$ cat src/rtl/planificador_ultrasonido_pkg.sv
// rtl/planificador_ultrasonido_pkg.sv - shared constants, state encoding and timing helpers
//
// Purpose: state encoding for the ultrasonic scheduler, the speed-of-sound and
// default clock constants, and the default timing values derived from them.
// Ports: none (package).
package planificador_ultrasonido_pkg;

  localparam int unsigned CLOCK_FREQ     = 50_000_000;
  localparam int unsigned SOUND_CM_PER_S = 34300;

  // Round trip: echo width covers twice the distance, so cycles/cm = f*2/c.
  function automatic int unsigned cycles_per_cm(input int unsigned clk_hz);
    longint unsigned num;
    num = longint'(clk_hz) * 64'd2;
    return int'(num / longint'(SOUND_CM_PER_S));
  endfunction

  localparam int unsigned DEF_TRIG_CYCLES    = CLOCK_FREQ / 100_000;  // 10 us
  localparam int unsigned DEF_TIMEOUT_CYCLES = (CLOCK_FREQ / 100) * 3; // 30 ms
  localparam int unsigned DEF_GUARD_CYCLES   = CLOCK_FREQ / 100;      // 10 ms

  typedef enum logic [2:0] {
    ST_IDLE,
    ST_TRIG,
    ST_WAIT_RISE,
    ST_MEASURE,
    ST_GUARD
  } state_t;

endpackage

$ cat src/rtl/planificador_ultrasonido_medidor_eco.sv
// rtl/planificador_ultrasonido_medidor_eco.sv - echo edge detection, cm counter and timeout for one shot
//
// Purpose: measures the width of the selected (already synchronized) echo in cm.
// Ports:
//   clk, rst_n     clock, async active-low reset
//   i_clear        clear counters for a new shot (asserted the cycle before WAIT_RISE)
//   i_wait_rise    scheduler is waiting for the echo to rise
//   i_measure      scheduler is measuring the echo-high time
//   i_echo         synchronized echo of the selected sensor
//   o_rise         valid rising edge seen (not pre-empted by timeout)
//   o_done         echo fell while measuring
//   o_timeout      timeout reached without an echo fall in the same cycle
//   o_cm           measured distance, saturated at 255
module planificador_ultrasonido_medidor_eco #(
  parameter int unsigned CYCLES_PER_CM  = 4,
  parameter int unsigned TIMEOUT_CYCLES = 2000
) (
  input  logic       clk,
  input  logic       rst_n,
  input  logic       i_clear,
  input  logic       i_wait_rise,
  input  logic       i_measure,
  input  logic       i_echo,
  output logic       o_rise,
  output logic       o_done,
  output logic       o_timeout,
  output logic [7:0] o_cm
);

  localparam int SUB_W = (CYCLES_PER_CM > 1) ? $clog2(CYCLES_PER_CM) : 1;
  localparam int TO_W  = $clog2(TIMEOUT_CYCLES + 1);
  localparam logic [SUB_W-1:0] SUB_LAST = SUB_W'(CYCLES_PER_CM - 1);
  localparam logic [TO_W-1:0]  TO_LAST  = TO_W'(TIMEOUT_CYCLES - 1);

  logic [SUB_W-1:0] r_sub;
  logic [7:0]       r_cm;
  logic [TO_W-1:0]  r_to;
  logic             r_seen_low;

  logic w_active, w_rise, w_fall, w_to_hit, w_count;

  always_comb begin
    w_active = i_wait_rise | i_measure;
    // An echo already high when waiting starts is stale: it must be seen low first.
    w_rise   = i_wait_rise & i_echo & r_seen_low;
    w_fall   = i_measure & ~i_echo;
    w_to_hit = w_active & (r_to == TO_LAST);
    // The rising-edge cycle is itself the first echo-high cycle, counted from zero.
    w_count  = i_echo & (w_rise | i_measure);
  end

  assign o_rise    = w_rise & ~w_to_hit;
  assign o_done    = w_fall;
  assign o_timeout = w_to_hit & ~w_fall;
  assign o_cm      = r_cm;

  always_ff @(posedge clk or negedge rst_n) begin
    if (!rst_n) begin
      r_sub      <= '0;
      r_cm       <= '0;
      r_to       <= '0;
      r_seen_low <= 1'b0;
    end else if (i_clear) begin
      r_sub      <= '0;
      r_cm       <= '0;
      r_to       <= '0;
      r_seen_low <= 1'b0;
    end else begin
      if (w_active && !w_to_hit) begin
        r_to <= r_to + TO_W'(1);
      end
      if (i_wait_rise && !i_echo) begin
        r_seen_low <= 1'b1;
      end
      if (w_count) begin
        if (r_sub == SUB_LAST) begin
          r_sub <= '0;
          if (r_cm != 8'hFF) begin
            r_cm <= r_cm + 8'd1;
          end
        end else begin
          r_sub <= r_sub + SUB_W'(1);
        end
      end
    end
  end

endmodule

$ cat src/rtl/planificador_ultrasonido.sv
// rtl/planificador_ultrasonido.sv - round-robin scheduler sharing one echo engine among N sensors
//
// Purpose: fires one sensor at a time, measures its echo in cm, then waits a
// guard interval before moving to the next sensor.
// Ports:
//   clk, rst_n          clock, async active-low reset
//   enable_i            run scheduling; dropping it lets the current shot finish
//   echo_i[N]           raw asynchronous echo inputs
//   trigger_o[N]        one-hot trigger of the selected sensor
//   dist_valid_o        one-cycle result strobe
//   dist_cm_o, dist_id_o  distance and sensor index of the last result (held)
//   timeout_o           strobe coincident with dist_valid_o on a timed-out shot
//   object_detected_o[N] per-sensor detection flag (held)
//   busy_o              scheduler not in IDLE
module planificador_ultrasonido
  import planificador_ultrasonido_pkg::*;
#(
  parameter int unsigned N_SENSORS         = 4,
  parameter int unsigned TRIG_CYCLES       = DEF_TRIG_CYCLES,
  parameter int unsigned CYCLES_PER_CM     = cycles_per_cm(CLOCK_FREQ),
  parameter int unsigned TIMEOUT_CYCLES    = DEF_TIMEOUT_CYCLES,
  parameter int unsigned GUARD_CYCLES      = DEF_GUARD_CYCLES,
  parameter int unsigned DIST_THRESHOLD_CM = 50
) (
  input  logic                 clk,
  input  logic                 rst_n,
  input  logic                 enable_i,
  input  logic [N_SENSORS-1:0] echo_i,
  output logic [N_SENSORS-1:0] trigger_o,
  output logic                 dist_valid_o,
  output logic [7:0]           dist_cm_o,
  output logic [2:0]           dist_id_o,
  output logic                 timeout_o,
  output logic [N_SENSORS-1:0] object_detected_o,
  output logic                 busy_o
);

  localparam int unsigned CNT_MAX = (TRIG_CYCLES > GUARD_CYCLES) ? TRIG_CYCLES : GUARD_CYCLES;
  localparam int CNT_W = $clog2(CNT_MAX + 1);
  localparam logic [CNT_W-1:0] TRIG_LAST  = CNT_W'(TRIG_CYCLES - 1);
  localparam logic [CNT_W-1:0] GUARD_LAST = CNT_W'(GUARD_CYCLES - 1);
  localparam logic [2:0]       PTR_LAST   = 3'(N_SENSORS - 1);
  localparam logic [7:0]       THRESH     = 8'(DIST_THRESHOLD_CM);

  state_t                 r_state, w_next;
  logic [CNT_W-1:0]       r_cnt;
  logic [2:0]             r_ptr;
  logic [N_SENSORS-1:0]   r_sync1, r_sync2;
  logic                   r_valid, r_timeout;
  logic [7:0]             r_cm;
  logic [2:0]             r_id;
  logic [N_SENSORS-1:0]   r_det;

  logic [N_SENSORS-1:0]   w_sel_onehot;
  logic                   w_echo_sel, w_trig_end, w_guard_end;
  logic                   w_rise, w_done, w_timeout;
  logic [7:0]             w_cm;

  always_comb begin
    w_sel_onehot = '0;
    w_echo_sel   = 1'b0;
    for (int i = 0; i < N_SENSORS; i++) begin
      if (r_ptr == 3'(i)) begin
        w_sel_onehot[i] = 1'b1;
        w_echo_sel      = r_sync2[i];
      end
    end
  end

  planificador_ultrasonido_medidor_eco #(
    .CYCLES_PER_CM (CYCLES_PER_CM),
    .TIMEOUT_CYCLES(TIMEOUT_CYCLES)
  ) u_medidor (
    .clk        (clk),
    .rst_n      (rst_n),
    .i_clear    (w_trig_end),
    .i_wait_rise(r_state == ST_WAIT_RISE),
    .i_measure  (r_state == ST_MEASURE),
    .i_echo     (w_echo_sel),
    .o_rise     (w_rise),
    .o_done     (w_done),
    .o_timeout  (w_timeout),
    .o_cm       (w_cm)
  );

  always_ff @(posedge clk or negedge rst_n) begin
    if (!rst_n) begin
      r_state <= ST_IDLE;
    end else begin
      r_state <= w_next;
    end
  end

  always_comb begin
    w_next      = r_state;
    w_trig_end  = (r_state == ST_TRIG)  && (r_cnt == TRIG_LAST);
    w_guard_end = (r_state == ST_GUARD) && (r_cnt == GUARD_LAST);
    // Combinational from the state register so an async reset drops it at once.
    trigger_o   = (r_state == ST_TRIG) ? w_sel_onehot : '0;
    busy_o      = (r_state != ST_IDLE);
    case (r_state)
      ST_IDLE:      if (enable_i) w_next = ST_TRIG;
      ST_TRIG:      if (w_trig_end) w_next = ST_WAIT_RISE;
      ST_WAIT_RISE: begin
        if (w_timeout)   w_next = ST_GUARD;
        else if (w_rise) w_next = ST_MEASURE;
      end
      ST_MEASURE:   if (w_done || w_timeout) w_next = ST_GUARD;
      ST_GUARD:     if (w_guard_end) w_next = enable_i ? ST_TRIG : ST_IDLE;
      default:      w_next = ST_IDLE;
    endcase
  end

  always_ff @(posedge clk or negedge rst_n) begin
    if (!rst_n) begin
      r_cnt   <= '0;
      r_ptr   <= '0;
      r_sync1 <= '0;
      r_sync2 <= '0;
    end else begin
      r_sync1 <= echo_i;
      r_sync2 <= r_sync1;
      if (r_state == ST_TRIG || r_state == ST_GUARD) begin
        r_cnt <= (w_trig_end || w_guard_end) ? '0 : r_cnt + CNT_W'(1);
      end else begin
        r_cnt <= '0;
      end
      if (w_guard_end) begin
        r_ptr <= (r_ptr == PTR_LAST) ? 3'd0 : r_ptr + 3'd1;
      end
    end
  end

  always_ff @(posedge clk or negedge rst_n) begin
    if (!rst_n) begin
      r_valid   <= 1'b0;
      r_timeout <= 1'b0;
      r_cm      <= '0;
      r_id      <= '0;
      r_det     <= '0;
    end else begin
      r_valid   <= 1'b0;
      r_timeout <= 1'b0;
      // The echo fall wins over a timeout reached in the same cycle (see o_timeout).
      if (w_done) begin
        r_valid <= 1'b1;
        r_cm    <= w_cm;
        r_id    <= r_ptr;
        r_det   <= (r_det & ~w_sel_onehot) | ((w_cm < THRESH) ? w_sel_onehot : '0);
      end else if (w_timeout) begin
        r_valid   <= 1'b1;
        r_timeout <= 1'b1;
        r_cm      <= 8'hFF;
        r_id      <= r_ptr;
        r_det     <= r_det & ~w_sel_onehot;
      end
    end
  end

  assign dist_valid_o      = r_valid;
  assign timeout_o         = r_timeout;
  assign dist_cm_o         = r_cm;
  assign dist_id_o         = r_id;
  assign object_detected_o = r_det;

endmodule

$ cat config.mk
export PLATFORM = asap7
export DESIGN_NAME = planificador_ultrasonido
export DESIGN_NICKNAME = d
export VERILOG_FILES = /design/src/rtl/planificador_ultrasonido_pkg.sv /design/src/rtl/planificador_ultrasonido_medidor_eco.sv /design/src/rtl/planificador_ultrasonido.sv
export SDC_FILE = /design/constraint.sdc
export NUM_CORES = 1
export LEC_CHECK = 0
export ABC_AREA = 1
export BUFFER_PORTS_ARGS = -buffer_cell BUFx2_ASAP7_75t_R
export CORE_ASPECT_RATIO = 1.2
export CORE_MARGIN = 1.5
export CORE_UTILIZATION = 60
export CORNER = WC
export CTS_CLUSTER_DIAMETER = 50
export DETAILED_ROUTE_END_ITERATION = 7
export HOLD_SLACK_MARGIN = 2.0
export PLACE_DENSITY = 0.8
export SYNTH_ARGS = -nofsm -noshare
export SYNTH_HDL_FRONTEND = slang
export SYNTH_HIERARCHICAL = 1
export SYNTH_MINIMUM_KEEP_SIZE = 0
export SYNTH_SLANG_ARGS = --single-unit
export TNS_END_PERCENT = 1
$ cat constraint.sdc
# times in ps, capacitances in fF
create_clock -name clk -period 845 [get_ports clk]
set_input_delay 42.25 -clock clk [delete_from_list [all_inputs] [get_ports clk]]
set_output_delay 42.25 -clock clk [all_outputs]
set_load 1 [all_outputs]
==> results of run 1 <==
-- path summary, 6_finish.rpt --
path	to	slack (ps)	depth (start not counted)
setup / recovery	object_detected_o[2]	107	13
hold / removal	u_medidor/r_to[11]	0.2	2
setup reg to reg	object_detected_o[2]	107	13
hold reg to reg	r_sync2[0]	67	1
max in group asynchronous	r_state[0]	639	3
min in group clk	r_sync1[1]	13	4
-- power by group --
| group | switching [mW] | internal (mW) | total, mW |
|---|---|---|---|
| Sequential | 0.0172 | 0.0952 | 0.113 |
| Clock | 0.0401 | 0.0202 | 0.0604 |
| Combinational | 0.0870 | 0.0516 | 0.139 |
| Total | 0.144 | 0.167 | 0.312 |
-- worst reg2reg max path, stage by stage (launching register included) --
cell         delay [ps]
DFFASRHQNx1         130
INVx1                50
NOR2x1               37
AO32x1               57
OR3x1                55
NOR2x1               39
INVx1                21
AND4x1               36
NOR2x1               59
INVx1                80
AND2x2               64
AND3x1               35
NAND2x1              19
OA21x2               35
-- logic make-up (layout without fill, tap and decap cells) --
family,after synthesis,in the layout,synth area share
AND/OR/NAND/NOR,310,310,0.364
AO/OA/AOI/OAI,113,113,0.147
XOR/XNOR,6,6,0.0111
buffers and inverters,122,167,0.0743
other,2,92,0.00101
flip-flops,92,92,0.403
-- flip-flops by register name (all words and copies together), names as in the netlist, 3 cells and up --
name,flops
u_medidor/r_to,21
r_cnt,19
u_medidor/r_sub,12
dist_cm_o,8
u_medidor/o_cm,8
object_detected_o,4
r_sync1,4
r_sync2,4
dist_id_o,3
r_ptr,3
r_state,3
-- layer usage --
layer	track usage	wire, um	vias to the layer above	share of wire
M1	-	-	2209	-
M2	0.178	529	3249	0.36
M3	0.181	815	260	0.55
M4	0.0145	99	31	0.067
M5	0.0220	31	0	0.021
M6	0	0	0	0
M7	0	0	-	0
-- Yosys cell counts, types with 2 or more instances --
library cell  count  area (um^2)
INVx1            99         4.33
DFFASRHQNx1      92         34.9
NOR2x1           87         7.61
NAND2x1          80         7.00
OAI21x1          44         5.13
AND2x2           37         3.24
AND3x1           24         2.10
AOI21x1          24         2.80
NAND3x1          24         3.85
AO21x1           17         1.49
OA21x2           16         1.63
NOR3x1           11         1.76
AND4x1           10         1.02
OR3x1            10        0.875
NOR2x2            9         1.31
OA22x2            8         1.17
INVx2             7        0.408
NAND2x2           7         1.02
BUFx2             6        0.437
BUFx6f            6        0.875
AND3x4            5         1.02
XOR2x2            5        0.802
BUFx3             3        0.262
OR4x1             2        0.204
TIEHIx1           2       0.0875
-- through the flow --
stage	instance area, um^2	setup WS [ps]	hold slack (ps)	utilization	std cells
5_1_grt	96.9	75.7	3.92	0.685	876
3_3_place_gp	94.0	138	49.3	0.665	847
4_1_cts	96.9	109	2.93	0.685	876
2_1_floorplan	90.5	236	14.0	-	735
6_report	96.9	107	0.209	0.685	876
3_5_place_dp	94.0	116	49.2	0.665	847
-- final cells by class --
cell class,instances,share of cell area
sequential,92,0.360
inverter,106,0.0489
tie,92,0.0415
clock inverter,7,0.0105
tap,96,0.0289
clock buffer,9,0.00948
multi-input combinational,429,0.466
timing repair buffer,45,0.0345
==> impl_metrics.csv, run 1 <==
group,metric,value,unit
yosys,avgSynthCellArea,0.134,um^2
pwr,finalPower,312,uW
yosys,yosysSeqAreaShare,0.403,
final_layout,drive_gt1_frac,0.206,
final_layout,fillers,722,
critical_path,slowest_delay,130,ps
yosys,netlist_area,86.5,um^2
global_route,grt_usage,0.0819,
critical_path,path_cells,"INVx1 > NOR2x1 > AO32x1 > OR3x1 > NOR2x1 > INVx1 > AND4x1 > NOR2x1 > INVx1 > AND2x2 > AND3x1 > NAND2x1 > OA21x2",
final_layout,multiInputGateArea,45.2,um^2
detailed_routing,drt_wl_total,1480,um
floorplan,dieArea,226,um^2
yosys,yosysUniqueCellTypes,35,
min_path,hold_path.class,"in2async",
critical_path,crit_path_end_kind,"flop",
timing,max_freq,1.36,GHz
timing,fin_crit,738,ps
floorplan,fp.dieW,14.0,um
clocking,cts_tree,"done",
placement,dp_hpwl,1120,um
timing,tightest_slew,244,ps
clocking,max-clock-path-buffers,2,
global_route,grt_max_degree,63,
pwr,power.leakage,982,nW
yosys,ys_seq_elements,92,
final_layout,final_common_cell,"INVx1",
timing,hold_viol_final,0,
yosys,synth_cells,645,
floorplan,rows,48,
pwr,powerDensity,3220,nW/um^2
timing,rsz0062_at_grt,"no",
critical_path,criticalPathCategory,"reg2reg",
critical_path,path_max_fanout,11,
detailed_routing,drc,0,
clocking,cts_buffers,9,
placement,gp_congestion,0.564,
timing,relSlewSlack,0.237,
detailed_routing,wl_per_cell,1.68,um
clocking,clkTransAtPathRegs,50,ps
critical_path,crit_family,"simple AND/OR/NAND/NOR gates",
final_layout,seqCellArea,34.9,um^2
detailed_routing,vias,5749,
critical_path,startpoint,"r_ptr[1]",
floorplan,die_h,16.2,um
critical_path,crit_path_start_kind,"flop",
timing,tns,0,ps
clocking,ctsResizeCount,0,
critical_path,r2r-start,"r_ptr[1]",
clocking,postCtsSetupBuffers,0,
placement,port-buffer-count,28,
final_layout,n_antenna_cell,0,
clocking,cts_num_sinks,92,
critical_path,cp_num_buf_inv,3,
global_route,grt-ovfl-total,0,
yosys,ys_async_sr_fraction,1.00,
timing,skew,8.76,ps
final_layout,layout_common_cells,"INVx1, DFFASRHQNx1, TIEHIx1",
critical_path,required,924,ps
global_route,grt_pass1_wl,2480,um
detailed_routing,drt_pass1_iterations,4,
clocking,htree_levels,3,
timing,fin_crit_sh,0.873,
run_status,status,"completed",
yosys,synth_flop_cell,"DFFASRHQNx1",
clocking,cts_hold_buf,13,
floorplan,start_util,0.612,
clocking,clock_latency,100,ps
critical_path,worst_ep_arrival_time,817,ps
floorplan,num_io_pins,29,
timing,report.final.slew_viol_count,0,
yosys,synth_warnings,33,
timing,setup_viol,0,
flow_run,cap_violations,0,
floorplan,core_area,141,um^2
detailed_routing,viasPerCell,6.56,
clocking,cts-root-buf,"BUFx4",
detailed_routing,ant_nets,0,
pwr,ir_drop,1610,uV
detailed_routing,drt_iter0_markers,128,
global_route,grt_pass1_vias,5318,
critical_path,cpMaxStageDelayCell,"DFFASRHQNx1",
final_layout,nets,782,
final_layout,syn2layout_area_growth,11.9,%
(Power assumes the default switching activity.)
==> run 2: changes to the inputs <==
Settings changed: CELL_PAD_IN_SITES_DETAIL_PLACEMENT set to 1, CELL_PAD_IN_SITES_GLOBAL_PLACEMENT set to 2, CORE_UTILIZATION 60 to 42, PLACE_DENSITY 0.8 to 0.82.
==> impl_metrics.csv, run 2 (same netlist as run 1, synthesis figures left out) <==
group,metric,value,unit
detailed_routing,viasPerCell,6.20,
timing,setup_slack,146,ps
critical_path,worst_ep_arrival_time,767,ps
floorplan,core_area,201,um^2
timing,tightest_slew,233,ps
critical_path,reg2reg_depth,11,
pwr,pwr-share-comb,0.449,
floorplan,die_h,18.7,um
critical_path,required,913,ps
placement,place_ws,149,ps
placement,placed_cells_incl_taps,866,
clocking,cts-root-buf,"BUFx4",
detailed_routing,drt_wl_total,1650,um
final_layout,final_core_util,0.486,
clocking,cts_num_sinks,92,
timing,report.final.slew_viol_count,0,
detailed_routing,drt_iter0_markers,123,
clocking,htree_levels,3,
min_path,hold_path.class,"in2async",
timing,skew,8.50,ps
critical_path,crit_path_start_kind,"flop",
detailed_routing,m2_length,639,um
floorplan,fp.dieW,16.1,um
global_route,grt_max_degree,47,
floorplan,rows,57,
timing,rsz0062_at_grt,"no",
detailed_routing,wl_m3,901,um
final_layout,nets,785,
pwr,power.share.sequential,0.358,
final_layout,largest-register,"u_medidor/r_to",
global_route,grt_pass1_vias,5641,
critical_path,path_max_fanout,13,
final_layout,n_antenna_cell,0,
timing,relSlewSlack,0.272,
run_status,status,"completed",
clocking,clock_latency,100,ps
clocking,max-clock-path-buffers,2,
global_route,grt_usage,0.0685,
final_layout,layout_common_cells,"INVx1, DFFASRHQNx1, TIEHIx1",
final_layout,final_common_cell,"INVx1",
pwr,power.leakage,986,nW
pwr,cell_internal_pwr,167,uW
final_layout,largest_reg_flops,21,
pwr,ir_drop,1040,uV
clocking,clkTransAtPathRegs,50,ps
timing,max_freq,1.43,GHz
timing,hold_viol_final,0,
final_layout,reg_top3,"u_medidor/r_to x21, r_cnt x19, u_medidor/r_sub x12",
clocking,cts_tree,"done",
final_layout,drive_gt1_frac,0.209,
final_layout,syn2layout_area_growth,13.0,%
timing,fin_crit,699,ps
pwr,powerDensity,3210,nW/um^2
floorplan,dieArea,302,um^2
flow_run,cap_violations,0,
detailed_routing,drc,0,
placement,post_dp_cell_area,94.6,um^2
detailed_routing,ant_nets,0,
timing,fin_crit_sh,0.827,
final_layout,final_cells,897,
global_route,grt-ovfl-total,0,
pwr,swShare,0.465,
critical_path,criticalPathCategory,"reg2reg",
detailed_routing,m4_length,78,um
placement,port-buffer-count,28,
pwr,netSwitchingPower,146,uW
critical_path,rrSetupSlack,146,ps
detailed_routing,drt_pass1_iterations,4,
pwr,power_frac_clock,0.194,
placement,dp_hpwl,1250,um
floorplan,start_util,0.430,
detailed_routing,wl_per_cell,1.84,um
clocking,cts_buffers,9,
detailed_routing,vias,5562,
timing,setup_viol,0,
global_route,grt_pass1_wl,2720,um
critical_path,crit_path_end_kind,"flop",
placement,gp_congestion,0.532,
timing,tns,0,ps
floorplan,num_io_pins,29,
final_layout,design_area,97.8,um^2
-- run 2: power groups by stage --
stage	clock network (mW)	registers, mW	logic [mW]
global route	0.0653	0.114	0.150
finish	0.0609	0.112	0.141
detailed placement	0	0.115	0.141
CTS	0.0625	0.113	0.143
floorplan	0	0.112	0.123
global placement	0	0.115	0.140
-- run 2: worst paths after layout --
path / start / to
min in group clk: echo_i[2] / r_sync1[2]
max in group asynchronous: rst_n / r_state[0]
worst min register to register: r_sync1[1] / r_sync2[1]
worst max-delay path: r_ptr[1] / u_medidor/o_cm[7]
worst max register to register: r_ptr[1] / u_medidor/o_cm[7]
worst min-delay path: rst_n / u_medidor/r_to[20]
-- run 2: critical path, cell delays in order (launching register included) --
cell,delay (ps)
DFFASRHQNx1,125
INVx1,47
NOR2x1,35
AO32x1,42
OR3x1,36
INVx2,21
OR3x2,70
NAND2x2,52
INVx2,27
AOI21x1,112
INVx1,70
OAI21x1,27
-- run 2: per-stage QoR --
stage	total power, mW	hold WS, ps
final	0.314	12.3
after global placement	0.254	49.1
after detailed placement	0.257	49.2
after floorplan	0.235	14.0
after CTS	0.318	8.65
after global routing	0.329	4.94
-- run 2: what timing repair did --
item                                    CTS  global route
resized for setup                         0             0
hold buffers                             15             0
endpoints found under the hold margin    56             0
setup buffers                             0             0
endpoints found under the setup margin    0             0
-- run 2: area by class of cell --
class                           count  area (um^2)
Clock buffer                        9        0.919
Clock inverter                      7         1.21
Fill cell                        1391          103
Inverter                          106         4.74
Multi-Input combinational cell    429         45.2
Sequential cell                    92         34.9
Tap cell                          114         3.32
Tie cell                           92         4.02
Timing Repair Buffer               48         3.57
-- run 2: layer usage --
layer	vias up	track usage	part of all wire
M1	2215	-	-
M2	3161	0.143	0.39
M3	161	0.157	0.55
M4	25	0.0156	0.047
M5	0	0.0144	0.017
M6	0	0	0
M7	-	0	0
